`config.mk`:
```
export PLATFORM = asap7
export DESIGN_NAME = gray_counter
export DESIGN_NICKNAME = d
export VERILOG_FILES = /design/src/rtl/gray_pkg.sv /design/src/rtl/conv_gray_bin.sv /design/src/rtl/gray_counter.sv
export SDC_FILE = /design/constraint.sdc
export NUM_CORES = 1
export LEC_CHECK = 0
export ABC_AREA = 0
export ABC_CLOCK_PERIOD_IN_PS = 480
export BUFFER_PORTS_ARGS = -buffer_cell BUFx4_ASAP7_75t_R
export CORE_MARGIN = 2
export CORE_UTILIZATION = 45
export CORNER = TC
export CTS_BUF_LIST = BUFx8_ASAP7_75t_R
export CTS_CLUSTER_SIZE = 16
export DETAILED_ROUTE_END_ITERATION = 6
export HOLD_SLACK_MARGIN = 15.0
export PLACE_DENSITY = 0.71
export SETUP_SLACK_MARGIN = 15.0
export SYNTH_ARGS = -nofsm -noshare
export SYNTH_HDL_FRONTEND = slang
export SYNTH_SLANG_ARGS = --single-unit
```
`constraint.sdc`:
```
# times in ps, capacitances in fF
create_clock -name clk_i -period 480 [get_ports clk_i]
set_input_delay 96 -clock clk_i [delete_from_list [all_inputs] [get_ports clk_i]]
set_output_delay 96 -clock clk_i [all_outputs]
set_load 2 [all_outputs]
```
`src/rtl/gray_pkg.sv`:
```
// Shared types and conversion helpers for the registered Gray-code counter.
// Helpers operate at MAX_W bits; callers zero-extend and truncate to their width.
package gray_pkg;

   localparam int MAX_W = 32;

   typedef enum logic {
      DIR_UP = 1'b0,
      DIR_DN = 1'b1
   } dir_e;

   function automatic logic [MAX_W-1:0] bin2gray(input logic [MAX_W-1:0] b);
      return b ^ (b >> 1);
   endfunction

   // Top bit passes through; each lower bit folds in the binary bit above it.
   function automatic logic [MAX_W-1:0] gray2bin(input logic [MAX_W-1:0] g);
      logic [MAX_W-1:0] b;
      b[MAX_W-1] = g[MAX_W-1];
      for (int i = MAX_W-2; i >= 0; i--) begin
         b[i] = g[i] ^ b[i+1];
      end
      return b;
   endfunction

endpackage

```
`src/rtl/conv_gray_bin.sv`:
```
// Combinational Gray-to-binary converter used on the counter's load path.
module conv_gray_bin
   import gray_pkg::*;
#(
   parameter int WIDTH = 4
) (
   input  logic [WIDTH-1:0] gray_i,
   output logic [WIDTH-1:0] bin_o
);

   // Zero upper bits leave the lower WIDTH bits of the wide conversion correct.
   assign bin_o = WIDTH'(gray2bin(MAX_W'(gray_i)));

endmodule

```
`src/rtl/gray_counter.sv`:
```
// Registered up/down Gray-code counter with binary/Gray load, clear, wrap or saturate,
// and a one-cycle boundary pulse. The Gray output comes straight from a flop, so it is CDC-safe.
module gray_counter
   import gray_pkg::*;
#(
   parameter int WIDTH   = 4,
   parameter bit WRAP    = 1'b1,
   parameter int RST_VAL = 0
) (
   input  logic             clk_i,
   input  logic             rst_i,
   input  logic             clr_i,
   input  logic             en_i,
   input  logic             dir_i,
   input  logic             load_i,
   input  logic             ld_gray_i,
   input  logic [WIDTH-1:0] ld_val_i,
   output logic [WIDTH-1:0] bin_o,
   output logic [WIDTH-1:0] gray_o,
   output logic             bnd_o
);

   if (WIDTH < 2 || WIDTH > MAX_W) begin : g_bad_width
      $error("gray_counter: WIDTH must be between 2 and %0d", MAX_W);
   end
   if (RST_VAL < 0 || longint'(RST_VAL) >= (longint'(1) << WIDTH)) begin : g_bad_rst
      $error("gray_counter: RST_VAL must be below 2**WIDTH");
   end

   localparam logic [WIDTH-1:0] RST_B = WIDTH'(RST_VAL);
   localparam logic [WIDTH-1:0] RST_G = RST_B ^ (RST_B >> 1);
   localparam logic [WIDTH-1:0] MAX_B = '1;

   logic [WIDTH-1:0] bin_q;
   logic [WIDTH-1:0] gray_q;
   logic             bnd_q;
   logic [WIDTH-1:0] ld_bin;
   logic [WIDTH-1:0] next_bin;
   logic [WIDTH-1:0] next_gray;
   logic             next_bnd;
   dir_e             dir;

   assign dir = dir_e'(dir_i);

   conv_gray_bin #(.WIDTH(WIDTH)) u_conv (
      .gray_i (ld_val_i),
      .bin_o  (ld_bin)
   );

   // Next-state selection: clear beats load beats count. A count that would cross
   // the range edge raises the boundary pulse, then either wraps or holds.
   always_comb begin
      next_bin = bin_q;
      next_bnd = 1'b0;
      if (clr_i) begin
         next_bin = RST_B;
      end else if (load_i) begin
         next_bin = ld_gray_i ? ld_bin : ld_val_i;
      end else if (en_i) begin
         if (dir == DIR_UP) begin
            if (bin_q == MAX_B) begin
               next_bnd = 1'b1;
               next_bin = WRAP ? '0 : bin_q;
            end else begin
               next_bin = bin_q + 1'b1;
            end
         end else begin
            if (bin_q == '0) begin
               next_bnd = 1'b1;
               next_bin = WRAP ? MAX_B : bin_q;
            end else begin
               next_bin = bin_q - 1'b1;
            end
         end
      end
   end

   assign next_gray = WIDTH'(bin2gray(MAX_W'(next_bin)));

   // Binary and Gray copies update on the same edge, so gray_o always matches bin_o.
   always_ff @(posedge clk_i or posedge rst_i) begin
      if (rst_i) begin
         bin_q  <= RST_B;
         gray_q <= RST_G;
         bnd_q  <= 1'b0;
      end else begin
         bin_q  <= next_bin;
         gray_q <= next_gray;
         bnd_q  <= next_bnd;
      end
   end

   assign bin_o  = bin_q;
   assign gray_o = gray_q;
   assign bnd_o  = bnd_q;

endmodule

```
# Word level (Yosys, flattened, before mapping)
# Index checks and enable logic that the tools add are counted.
word_totals:
  out_inout_bits: 9
  in_bits: 11
  elab_cells: 24
  ff_bits: 9
op_classes:
  reduce_logical: 1
  eq_ne: 1
  mux: 13
  bitwise: 4
  n_addsub: 2
ops:
  columns: ["cell", "n"]
  rows:
  - ["4-bit 2-to-1 mux", 6]
  - ["1-bit 2-to-1 mux", 6]
  - ["4-bit by 1-bit adder with 4-bit output, second input constant", 1]
  - ["4-bit == test, second input constant", 1]
  - ["4-bit zero test", 1]
  - ["4-bit by 1-bit subtractor with 4-bit output, second input constant", 1]
  - ["4-bit by 3-bit XOR with 4-bit output", 1]
  - ["3-bit 2-to-1 mux", 1]
  - ["1-bit XOR", 3]

# Logic depth before layout (Yosys ltp)
# Gate-level depths: netlist of the first run.
depth:
  word_depth: 7
  depth_mapped: 7
  ltp_nobuf: 5

# Hierarchy
# A second synthesis of the first run with hierarchy kept.
hier_totals:
  cells_unflattened: 82
  hier_area_um2: 10.002
by_module_without_submodules:
  columns: ["module", "instances", "area_per_inst_um2", "cells_per_inst", "seq_area_each_um2"]
  rows:
  - ["gray_counter", 1, 9.258, 77, 3.033]
  - ["conv_gray_bin", 1, 0.744, 5, 0.000]

# Worst setup path before layout of the first run
# Ideal clock, no wire load.
synth_path:
  kind: "input-to-reg"
  from: "input port load_i"
  to: "register gray_q[0], in the netlist gray_o[0]"
  arrival_ps: 240.2
  slack_ps: 214.2
  cell_stages: 6
  n_path_buf: 1
  required_ps: 454.4
  path_cell_list: "BUFx3 > INVx1 > OR4x1 > OA211x2 > AND3x2 > XNOR2x1"
synth_via:
  elab_chain_len: 3
synth_lines:
  columns: ["element", "line_no", "text"]
  rows:
  - ["from (decl)", "gray_counter.sv:15", "input logic load_i,"]
  - ["4-bit 2-to-1 mux", "gray_counter.sv:57", "end else if (load_i) begin"]
  - ["4-bit 2-to-1 mux", "gray_counter.sv:55", "if (clr_i) begin"]
  - ["net next_bin[0]", "gray_counter.sv:38", "logic [WIDTH-1:0] next_bin;"]
  - ["4-bit by 3-bit XOR with 4-bit output", "gray_pkg.sv:13", "return b ^ (b >> 1);"]
  - ["net next_gray[0]", "gray_counter.sv:39", "logic [WIDTH-1:0] next_gray;"]
  - ["to (signal assigned)", "gray_counter.sv:88", "gray_q <= next_gray;"]
  - ["to (decl)", "gray_counter.sv:35", "logic [WIDTH-1:0] gray_q;"]
# The timed path passes the listed nets, and every way through them passes these cells.

# Final worst setup path of the first run
layout_path:
  from: "register bin_q[1], in the netlist bin_o[1]"
  to: "output port bin_o[1]"
layout_lines:
  columns: ["element", "line_no", "text"]
  rows:
  - ["from (decl)", "gray_counter.sv:34", "logic [WIDTH-1:0] bin_q;"]
  - ["from (signal assigned)", "gray_counter.sv:87", "bin_q <= next_bin;"]
  - ["to (decl)", "gray_counter.sv:18", "output logic [WIDTH-1:0] bin_o,"]
# No word-level cell between the ends.

==> impl_metrics.csv, run 1 <==
group,metric,value,unit
synth,synth_area,8.84,um2
clocking,insertion_delay,41,ps
timing,hold_viol,0,
floorplanning,die_w,8.43,um
timing,holdWs,75.5,ps
timing,tns,0,ps
routing,initialDrtViolationCount,19,
cells_and_area,final_common_cell,"BUFx4",
setup_path,worstPathRequired,384,ps
setup_path,path_cells,"INVx1 -> BUFx4",
global_routing,grt_pass1_wl,295,um
timing,max_slew_margin,76.8,%
setup_path,cp-end-kind,"primary output",
synth,synth.ff_latch_count,8,
timing,slew_viol_final,0,
timing,rsz0062_at_grt,"no",
synth,yosysWarnings,1,
setup_path,crit_family,"flip-flops",
global_routing,grt_pass1_vias,703,
setup_path,start_kind,"flip-flop",
timing,fin_skew,0.695,ps
synth,yosysTopAreaCell,"DFFASRHQNx1",
power_and_ir_drop,totalPowerFinal,0.0708,mW
hold_path,hold_path_class,"in -> async",
floorplanning,ios,20,
setup_path,worstPathArrival,178,ps
cells_and_area,mostFrequentLayoutCells,"BUFx4 (19), INVx1 (15), DFFASRHQNx1 (8), TIEHIx1 (8), OA21x2 (5)",
routing,vias,675,
clocking,cts.sinks,8,
timing,fin_crit,274,ps
clocking,cts_hold_buf,0,
timing,worst_slack,206,ps
flow_run,maxCapViolations,0,
setup_path,cpPeakStageDelay,74,ps
synth,synth-seq-area-share,34.3,%
floorplanning,die_h,8.43,um
placement,numPortBuffers,19,
clocking,numCtsBuffers,3,
routing,routed_via_density,5.40,
cells_and_area,area_growth_syn_to_layout,36.8,%
routing,route.detailed.drc,0,
timing,tightest_slew,74.1,ps
global_routing,grt_max_degree,10,
floorplanning,core-area,17.7,um2
synth,synth_cells,70,
placement,hpwlAfterDp,148,um
cells_and_area,diodes,0,
cells_and_area,stdcell_area,12.1,um2
cells_and_area,final_cells,125,
global_routing,grt-ovfl-total,0,
setup_path,crit_buf_inv,2,
outcome,status,"complete, no violations",
cells_and_area,final_core_util,68.2,%
routing,drt-total-wl,172,um
setup_path,critPathSlowestCell,"DFFASRHQNx1",
synth,synth_top_area_share,34.3,%
floorplanning,initial_utilization,49.9,%
synth,syn_avg_cell_area,0.126,um2
timing,setup_violations,0,
clocking,htree_levels,1,
cells_and_area,nNetsFinal,108,
clocking,cts_tree,"done",
placement,dp_cells,122,
clocking,cts-root-buf,"BUFx8",
setup_path,cp_max_fo,5,
clocking,cts_buffer_depth,2,
timing,period_share,57.1,%
cells_and_area,drive_above_1_share,37.9,%
placement,pre_cts_ws,190,ps
placement,post_dp_cell_area,11.6,um2
synth,synth_cell_type_count,26,
clocking,cts_setup_buffers,0,
floorplanning,fp-row-count,15,
placement,gp_congestion,0.524,
clocking,path_clk_slew,10,ps
global_routing,grtUsageTotal,3.21,%
power_and_ir_drop,p_per_area,5860,nW/um2
clocking,post_cts_resized,0,
routing,final_antenna_net_count,0,
power_and_ir_drop,ir_drop,2.15,mV
power_and_ir_drop,power_leakage,8.71,nW
routing,firstDrtPassIters,2,
timing,fmax,3650,MHz
floorplanning,die-area,71.1,um2
routing,wl_per_cell,1.38,um
setup_path,critical_path_class,"reg -> out",
synth,synthTopCellsByArea,"DFFASRHQNx1 (34%), INVx1 (7.4%), XNOR2x2 (7.3%)",
power by group:
group | internal [mW] | leakage, nW | total (mW) | switching [mW]
Sequential | 0.0176 | 1.29 | 0.0197 | 0.00209
Clock | 0.0211 | 0.716 | 0.0278 | 0.00673
Combinational | 0.0129 | 6.70 | 0.0233 | 0.0103
Total | 0.0516 | 8.71 | 0.0708 | 0.0192
final cells by class:
type,count,area [um2]
clock buffer,3,0.525
fill,121,5.63
inverter,16,0.714
multi-input combinational,41,4.65
sequential,8,3.03
tap,30,0.875
tie,8,0.350
timing repair buffer,19,1.94
worst paths after layout:
| path | from | endpoint | slack, ps | cells past startpoint |
|---|---|---|---|---|
| max | bin_o[1]$_DFF_PP0_ | bin_o[1] | 206 | 2 |
| min | rst_i | gray_o[2]$_DFF_PP0_ | 75 | 2 |
| min in group clk_i | en_i | bnd_o$_DFF_PP0_ | 89 | 2 |
| max reg2reg | bin_o[0]$_DFF_PP0_ | gray_o[1]$_DFF_PP0_ | 220 | 5 |
| min reg2reg | bin_o[2]$_DFF_PP0_ | bin_o[2]$_DFF_PP0_ | 98 | 2 |
| max in group asynchronous | rst_i | bin_o[3]$_DFF_PP0_ | 392 | 2 |
metal layers:
layer	share of wire, %	routed length [um]	vias up	global-route usage [%]
M1	-	-	267	-
M2	35	60	365	6.12
M3	44	76	33	5.88
M4	12	21	10	1.59
M5	7.6	13	0	2.27
M6	0	0	0	0
M7	0	0	-	0
sequential cells by signal, indices dropped and copies added, names as in the netlist:
name,flops
bnd_o,1
gray_o,3
bin_o,4
logic make-up (layout without fill, tap and decap cells):
logic type      Yosys count  count (layout)  share of synthesized area [%]
simple gates             22              22                           24.6
other cells               1               8                          0.495
flops                     8               8                           34.3
compound gates           11              11                           13.0
buf+inv                  20              38                           12.5
xor+xnor                  8               8                           15.0
synthesized netlist by cell type (all sizes together):
| library cell | count |
|---|---|
| AND3 | 5 |
| AND4 | 5 |
| NOR2 | 2 |
| OA211 | 1 |
| AND5 | 1 |
| DFFASRHQN | 8 |
| NOR3 | 1 |
| OAI21 | 1 |
| INV | 16 |
| OR4 | 3 |
| TIEHI | 1 |
| XNOR2 | 6 |
| AOI21 | 2 |
| OR3 | 4 |
| OA21 | 5 |
| AO21 | 2 |
| BUF | 4 |
| NAND2 | 1 |
| XOR2 | 2 |
No activity file was read; power rests on OpenSTA's default activity.
==> inputs of run 2 (changes only) <==
--- a/config.mk
+++ b/config.mk
@@ -6,7 +6,7 @@
 export NUM_CORES = 1
 export LEC_CHECK = 0
 export ABC_AREA = 0
-export ABC_CLOCK_PERIOD_IN_PS = 480
+export ABC_CLOCK_PERIOD_IN_PS = 260
 export BUFFER_PORTS_ARGS = -buffer_cell BUFx4_ASAP7_75t_R
 export CORE_MARGIN = 2
 export CORE_UTILIZATION = 45
==> constraint.sdc (replaced) <==
# times in ps, capacitances in fF
create_clock -name clk_i -period 260 [get_ports clk_i]
set_input_delay 52 -clock clk_i [delete_from_list [all_inputs] [get_ports clk_i]]
set_output_delay 52 -clock clk_i [all_outputs]
set_load 2 [all_outputs]
==> run 2 against run 1 <==
Clock-buffer cell count unchanged. Clock skew is essentially flat. Design area rose by 3.9%. Critical path depth rose by 4. Core utilization increased by 2.6 points. Hold slack worse by 44 ps. Die area is the same. Non-clock buffer count rose by 5. Sequential power grew 80%.
==> impl_metrics.csv, run 2 (synthesis gave the netlist of run 1 again) <==
group,metric,value,unit
setup_path,r2r_end,"gray_o[1]$_DFF_PP0_",
clocking,cts_hold_buf,0,
routing,routed_via_density,5.12,
timing,fmax,4140,MHz
placement,pre_cts_ws,13.4,ps
timing,tightest_slew,61.3,ps
routing,highest_layer,"M5",
routing,routedLengthm2,62,um
setup_path,crit_family,"flip-flops",
timing,fin_skew,0.665,ps
timing,tns,0,ps
timing,worst_slack,18.4,ps
cells_and_area,mostFrequentLayoutCells,"BUFx4 (19), INVx1 (15), DFFASRHQNx1 (8), TIEHIx1 (8)",
timing,rsz0062_at_grt,"yes",
setup_path,critPathSlowestCell,"DFFASRHQNx1",
cells_and_area,nNetsFinal,113,
placement,hpwlAfterDp,153,um
global_routing,grtUsageTotal,3.11,%
clocking,path_clk_slew,10,ps
floorplanning,die_w,8.43,um
timing,slew_viol_final,0,
setup_path,worst-path-stages,6,
routing,final_antenna_net_count,0,
global_routing,grt-ovfl-total,0,
setup_path,worstPathRequired,284,ps
routing,wl_per_cell,1.32,um
outcome,status,"complete, no violations",
setup_path,regToRegSetupSlack,18,ps
setup_path,critPathCapture,"gray_o[1]$_DFF_PP0_",
setup_path,rr_startpoint,"bin_o[0]$_DFF_PP0_",
setup_path,cp_common_cell,"OA21x2",
setup_path,cp-end-kind,"flip-flop",
global_routing,grt_pass1_wl,288,um
global_routing,grt_max_degree,10,
cells_and_area,final_core_util,70.9,%
cells_and_area,largest_register_ffs,4,
floorplanning,die-area,71.1,um2
cells_and_area,drive_above_1_share,43.0,%
flow_run,maxCapViolations,0,
clocking,numCtsBuffers,3,
timing,max_slew_margin,80.8,%
floorplanning,core-area,17.7,um2
cells_and_area,diodes,0,
clocking,cts-root-buf,"BUFx8",
timing,period_share,92.9,%
routing,initialDrtViolationCount,1,
routing,drt-total-wl,172,um
timing,setup_violations,0,
routing,vias,666,
setup_path,cpPeakStageDelay,71,ps
setup_path,crit_buf_inv,1,
power_and_ir_drop,power_leakage,9.56,nW
cells_and_area,final_common_cell,"BUFx4",
floorplanning,ios,20,
routing,firstDrtPassIters,2,
setup_path,cp_max_fo,4,
setup_path,worstPathArrival,266,ps
global_routing,grt_pass1_vias,666,
routing,route.detailed.drc,0,
floorplanning,initial_utilization,49.9,%
cells_and_area,area_growth_syn_to_layout,42.1,%
setup_path,path_cells,"BUFx3 -> AND3x1 -> OA21x2 -> XNOR2x1 -> OA21x2 -> XNOR2x2",
placement,numPortBuffers,19,
setup_path,start_kind,"flip-flop",
setup_path,worstRegToRegCells,6,
hold_path,hold_path_class,"in -> async",
clocking,insertion_delay,41,ps
power_and_ir_drop,ir_drop,5.61,mV
clocking,cts.sinks,8,
clocking,cts_tree,"done",
setup_path,startpoint,"bin_o[0]$_DFF_PP0_",
timing,fin_crit,242,ps
timing,hold_viol,0,
floorplanning,fp-row-count,15,
placement,gp_congestion,0.515,
setup_path,critical_path_class,"reg -> reg",
clocking,htree_levels,1,
routing,dr_wl_m4,20,um
power_and_ir_drop,p_per_area,10600,nW/um2
clocking,cts_buffer_depth,2,
floorplanning,die_h,8.43,um
routing,wl_m3,77,um
[run 2: per-stage QoR]
stage | cell area (um2) | power (mW) | hold WS, ps | cells
2_1_floorplan | 9.14 | 0.0658 | 47.6 | 77
3_3_place_gp | 11.8 | 0.0821 | 74.4 | 125
3_5_place_dp | 11.8 | 0.0825 | 74.7 | 125
4_1_cts | 12.3 | 0.133 | 32.2 | 128
5_1_grt | 12.6 | 0.137 | 32.4 | 130
6_report | 12.6 | 0.133 | 31.6 | 130
[run 2: worst min-delay path by stage]
stage / end / cells past startpoint / startpoint / slack, ps
2_1_floorplan: bin_o[0]$_DFF_PP0_ / 1 / rst_i / 48
5_1_grt: gray_o[0]$_DFF_PP0_ / 2 / rst_i / 32
3_3_place_gp: gray_o[0]$_DFF_PP0_ / 2 / rst_i / 74
4_1_cts: bin_o[0]$_DFF_PP0_ / 2 / rst_i / 32
3_5_place_dp: bin_o[0]$_DFF_PP0_ / 2 / rst_i / 75
6_report: bin_o[0]$_DFF_PP0_ / 2 / rst_i / 32
[run 2: what timing repair did]
action / in CTS / in global routing
setup endpoints to repair: 0 / 2
resized for setup: 0 / 2
setup buffers: 0 / 2
[run 2: routing by layer]
metal / global-route usage, % / up-vias
M3: 6.10 / 31
M6: 0 / 0
M1: - / 278
M2: 5.97 / 350
M7: 0 / -
M5: 1.61 / 0
M4: 1.54 / 7
[run 2: area by class of cell]
cell class	instances	area, um2
Multi-Input combinational cell	41	4.68
Inverter	16	0.714
Fill cell	113	5.16
Clock buffer	3	0.525
Sequential cell	8	3.03
Tie cell	8	0.350
Tap cell	30	0.875
Timing Repair Buffer	24	2.38
[run 2: where the power goes]
part	internal [mW]	switching [mW]	total, mW
registers	0.0325	0.00300	0.0355
logic	0.0259	0.0205	0.0465
clock network	0.0389	0.0118	0.0507
total	0.0973	0.0353	0.133
==> inputs of run 3 (changes only) <==
--- a/config.mk
+++ b/config.mk
@@ -8,14 +8,14 @@
 export ABC_AREA = 0
 export ABC_CLOCK_PERIOD_IN_PS = 260
 export BUFFER_PORTS_ARGS = -buffer_cell BUFx4_ASAP7_75t_R
+export CORE_ASPECT_RATIO = 1.4
 export CORE_MARGIN = 2
-export CORE_UTILIZATION = 45
+export CORE_UTILIZATION = 35
 export CORNER = TC
 export CTS_BUF_LIST = BUFx8_ASAP7_75t_R
 export CTS_CLUSTER_SIZE = 16
 export DETAILED_ROUTE_END_ITERATION = 6
 export HOLD_SLACK_MARGIN = 15.0
-export PLACE_DENSITY = 0.71
 export SETUP_SLACK_MARGIN = 15.0
 export SYNTH_ARGS = -nofsm -noshare
 export SYNTH_HDL_FRONTEND = slang
==> run 3 against run 2 <==
Non-clock buffer count fell by 4. Critical path type unchanged. Setup slack improved by 2.4 ps. Combinational power fell by 4.5%. Core utilization fell by 18 points. Design area fell by 0.12%. Clock power rose by 2%. Largest cell class unchanged. Highest routed layer unchanged. Clock skew barely moved.
==> impl_metrics.csv, run 3 (synthesis gave the netlist of run 1 again) <==
group,metric,value,unit
timing,period_share,92.0,%
setup_path,crit_buf_inv,1,
cells_and_area,final_common_cell,"BUFx4",
placement,hpwlAfterDp,153,um
timing,fmax,4180,MHz
setup_path,cp_common_cell,"OA21x2",
timing,setup_violations,0,
cells_and_area,drive_above_1_share,39.6,%
timing,tightest_slew,64.9,ps
placement,numPortBuffers,19,
setup_path,cp_max_fo,4,
setup_path,path_cells,"BUFx3 -> NOR3x1 -> OA21x2 -> XNOR2x1 -> OA21x2 -> XNOR2x2",
floorplanning,initial_utilization,37.5,%
clocking,htree_levels,1,
placement,pre_cts_ws,14.5,ps
timing,worst_slack,20.8,ps
cells_and_area,area_growth_syn_to_layout,41.9,%
clocking,insertion_delay,41,ps
power_and_ir_drop,totalPowerFinal,0.132,mW
routing,final_antenna_net_count,0,
floorplanning,fp-row-count,21,
routing,wl_per_cell,1.22,um
routing,initialDrtViolationCount,13,
cells_and_area,largest_register_ffs,4,
global_routing,grt-ovfl-total,0,
global_routing,grt_pass1_vias,637,
floorplanning,die-area,82.0,um2
routing,vias,644,
setup_path,crit_family,"flip-flops",
timing,slew_viol_final,0,
global_routing,grtUsageTotal,2.67,%
timing,fin_skew,0.643,ps
setup_path,worstPathRequired,284,ps
clocking,cts_setup_buffers,0,
clocking,cts_buffer_depth,2,
cells_and_area,nNetsFinal,109,
timing,max_slew_margin,79.7,%
routing,route.detailed.drc,0,
power_and_ir_drop,ir_drop,4.79,mV
global_routing,grt_max_degree,10,
flow_run,maxCapViolations,0,
setup_path,rr_startpoint,"bin_o[0]$_DFF_PP0_",
routing,drt-total-wl,168,um
cells_and_area,diodes,0,
cells_and_area,mostFrequentLayoutCells,"BUFx4 (19), INVx1 (15), DFFASRHQNx1 (8), TIEHIx1 (8), OA21x2 (5)",
setup_path,start_kind,"flip-flop",
clocking,post_cts_resized,0,
floorplanning,die_w,8.25,um
setup_path,startpoint,"bin_o[0]$_DFF_PP0_",
timing,rsz0062_at_grt,"yes",
routing,firstDrtPassIters,2,
clocking,path_clk_slew,10,ps
floorplanning,ios,20,
clocking,cts_hold_buf,0,
setup_path,worstPathArrival,263,ps
clocking,cts_tree,"done",
timing,fin_crit,239,ps
clocking,cts.sinks,8,
clocking,cts-root-buf,"BUFx8",
setup_path,critPathSlowestCell,"DFFASRHQNx1",
clocking,numCtsBuffers,3,
floorplanning,core-area,23.6,um2
timing,tns,0,ps
placement,gp_congestion,0.479,
routing,routed_via_density,4.67,
floorplanning,die_h,9.94,um
setup_path,cp-end-kind,"flip-flop",
outcome,status,"complete, no violations",
power_and_ir_drop,p_per_area,10500,nW/um2
hold_path,hold_path_class,"in -> async",
power_and_ir_drop,power_leakage,8.87,nW
setup_path,cpPeakStageDelay,68,ps
setup_path,critical_path_class,"reg -> reg",
timing,hold_viol,0,
global_routing,grt_pass1_wl,280,um
[run 3: cell count changes in the layout (fill, tap and decap cells not counted)]
cell | before | now
AND4x1 | 3 | 4
AND4x2 | 2 | 1
BUFx3 | 5 | 1
[run 3: power by group]
part / internal (mW) / switching, mW / total [mW]
Combinational: 0.0246 / 0.0198 / 0.0444
Clock: 0.0389 / 0.0127 / 0.0516
Sequential: 0.0325 / 0.00306 / 0.0356
Total: 0.0960 / 0.0356 / 0.132
[run 3: layer usage]
layer | wire, um | up-vias | GRT usage (%)
M7 | 0 | - | 0
M6 | 0 | 0 | 0
M5 | 13 | 0 | 2.19
M4 | 9 | 14 | 0.704
M3 | 90 | 30 | 5.83
M2 | 54 | 331 | 4.25
M1 | - | 269 | -
[run 3: area by class of cell]
class                      count  area, um2
timing repair buffer          20       2.03
sequential                     8       3.03
fill                         152       11.0
tie                            8      0.350
inverter                      16      0.714
clock buffer                   3      0.525
multi-input combinational     41       4.67
tap                           42       1.22
[run 3: per-stage QoR]
stage / instances / utilization, % / instance area (um2) / hold slack [ps]
after CTS: 138 / 53.1 / 12.5 / 32.5
after global placement: 135 / 50.9 / 12.0 / 75.4
after detailed placement: 135 / 50.9 / 12.0 / 75.8
after floorplan: 77 / - / 9.14 / 47.6
after global routing: 138 / 53.2 / 12.5 / 32.4
final: 138 / 53.2 / 12.5 / 32.0
[run 3: worst paths after layout]
kind / slack, ps / endpoint / cells after the start
worst max-delay path: 21 / gray_o[1]$_DFF_PP0_ / 6
max in group asynchronous: 214 / bnd_o$_DFF_PP0_ / 2
min in group clk_i: 43 / bnd_o$_DFF_PP0_ / 2
worst max register to register: 21 / gray_o[1]$_DFF_PP0_ / 6
worst min-delay path: 32 / gray_o[0]$_DFF_PP0_ / 2
worst min register to register: 95 / bnd_o$_DFF_PP0_ / 2
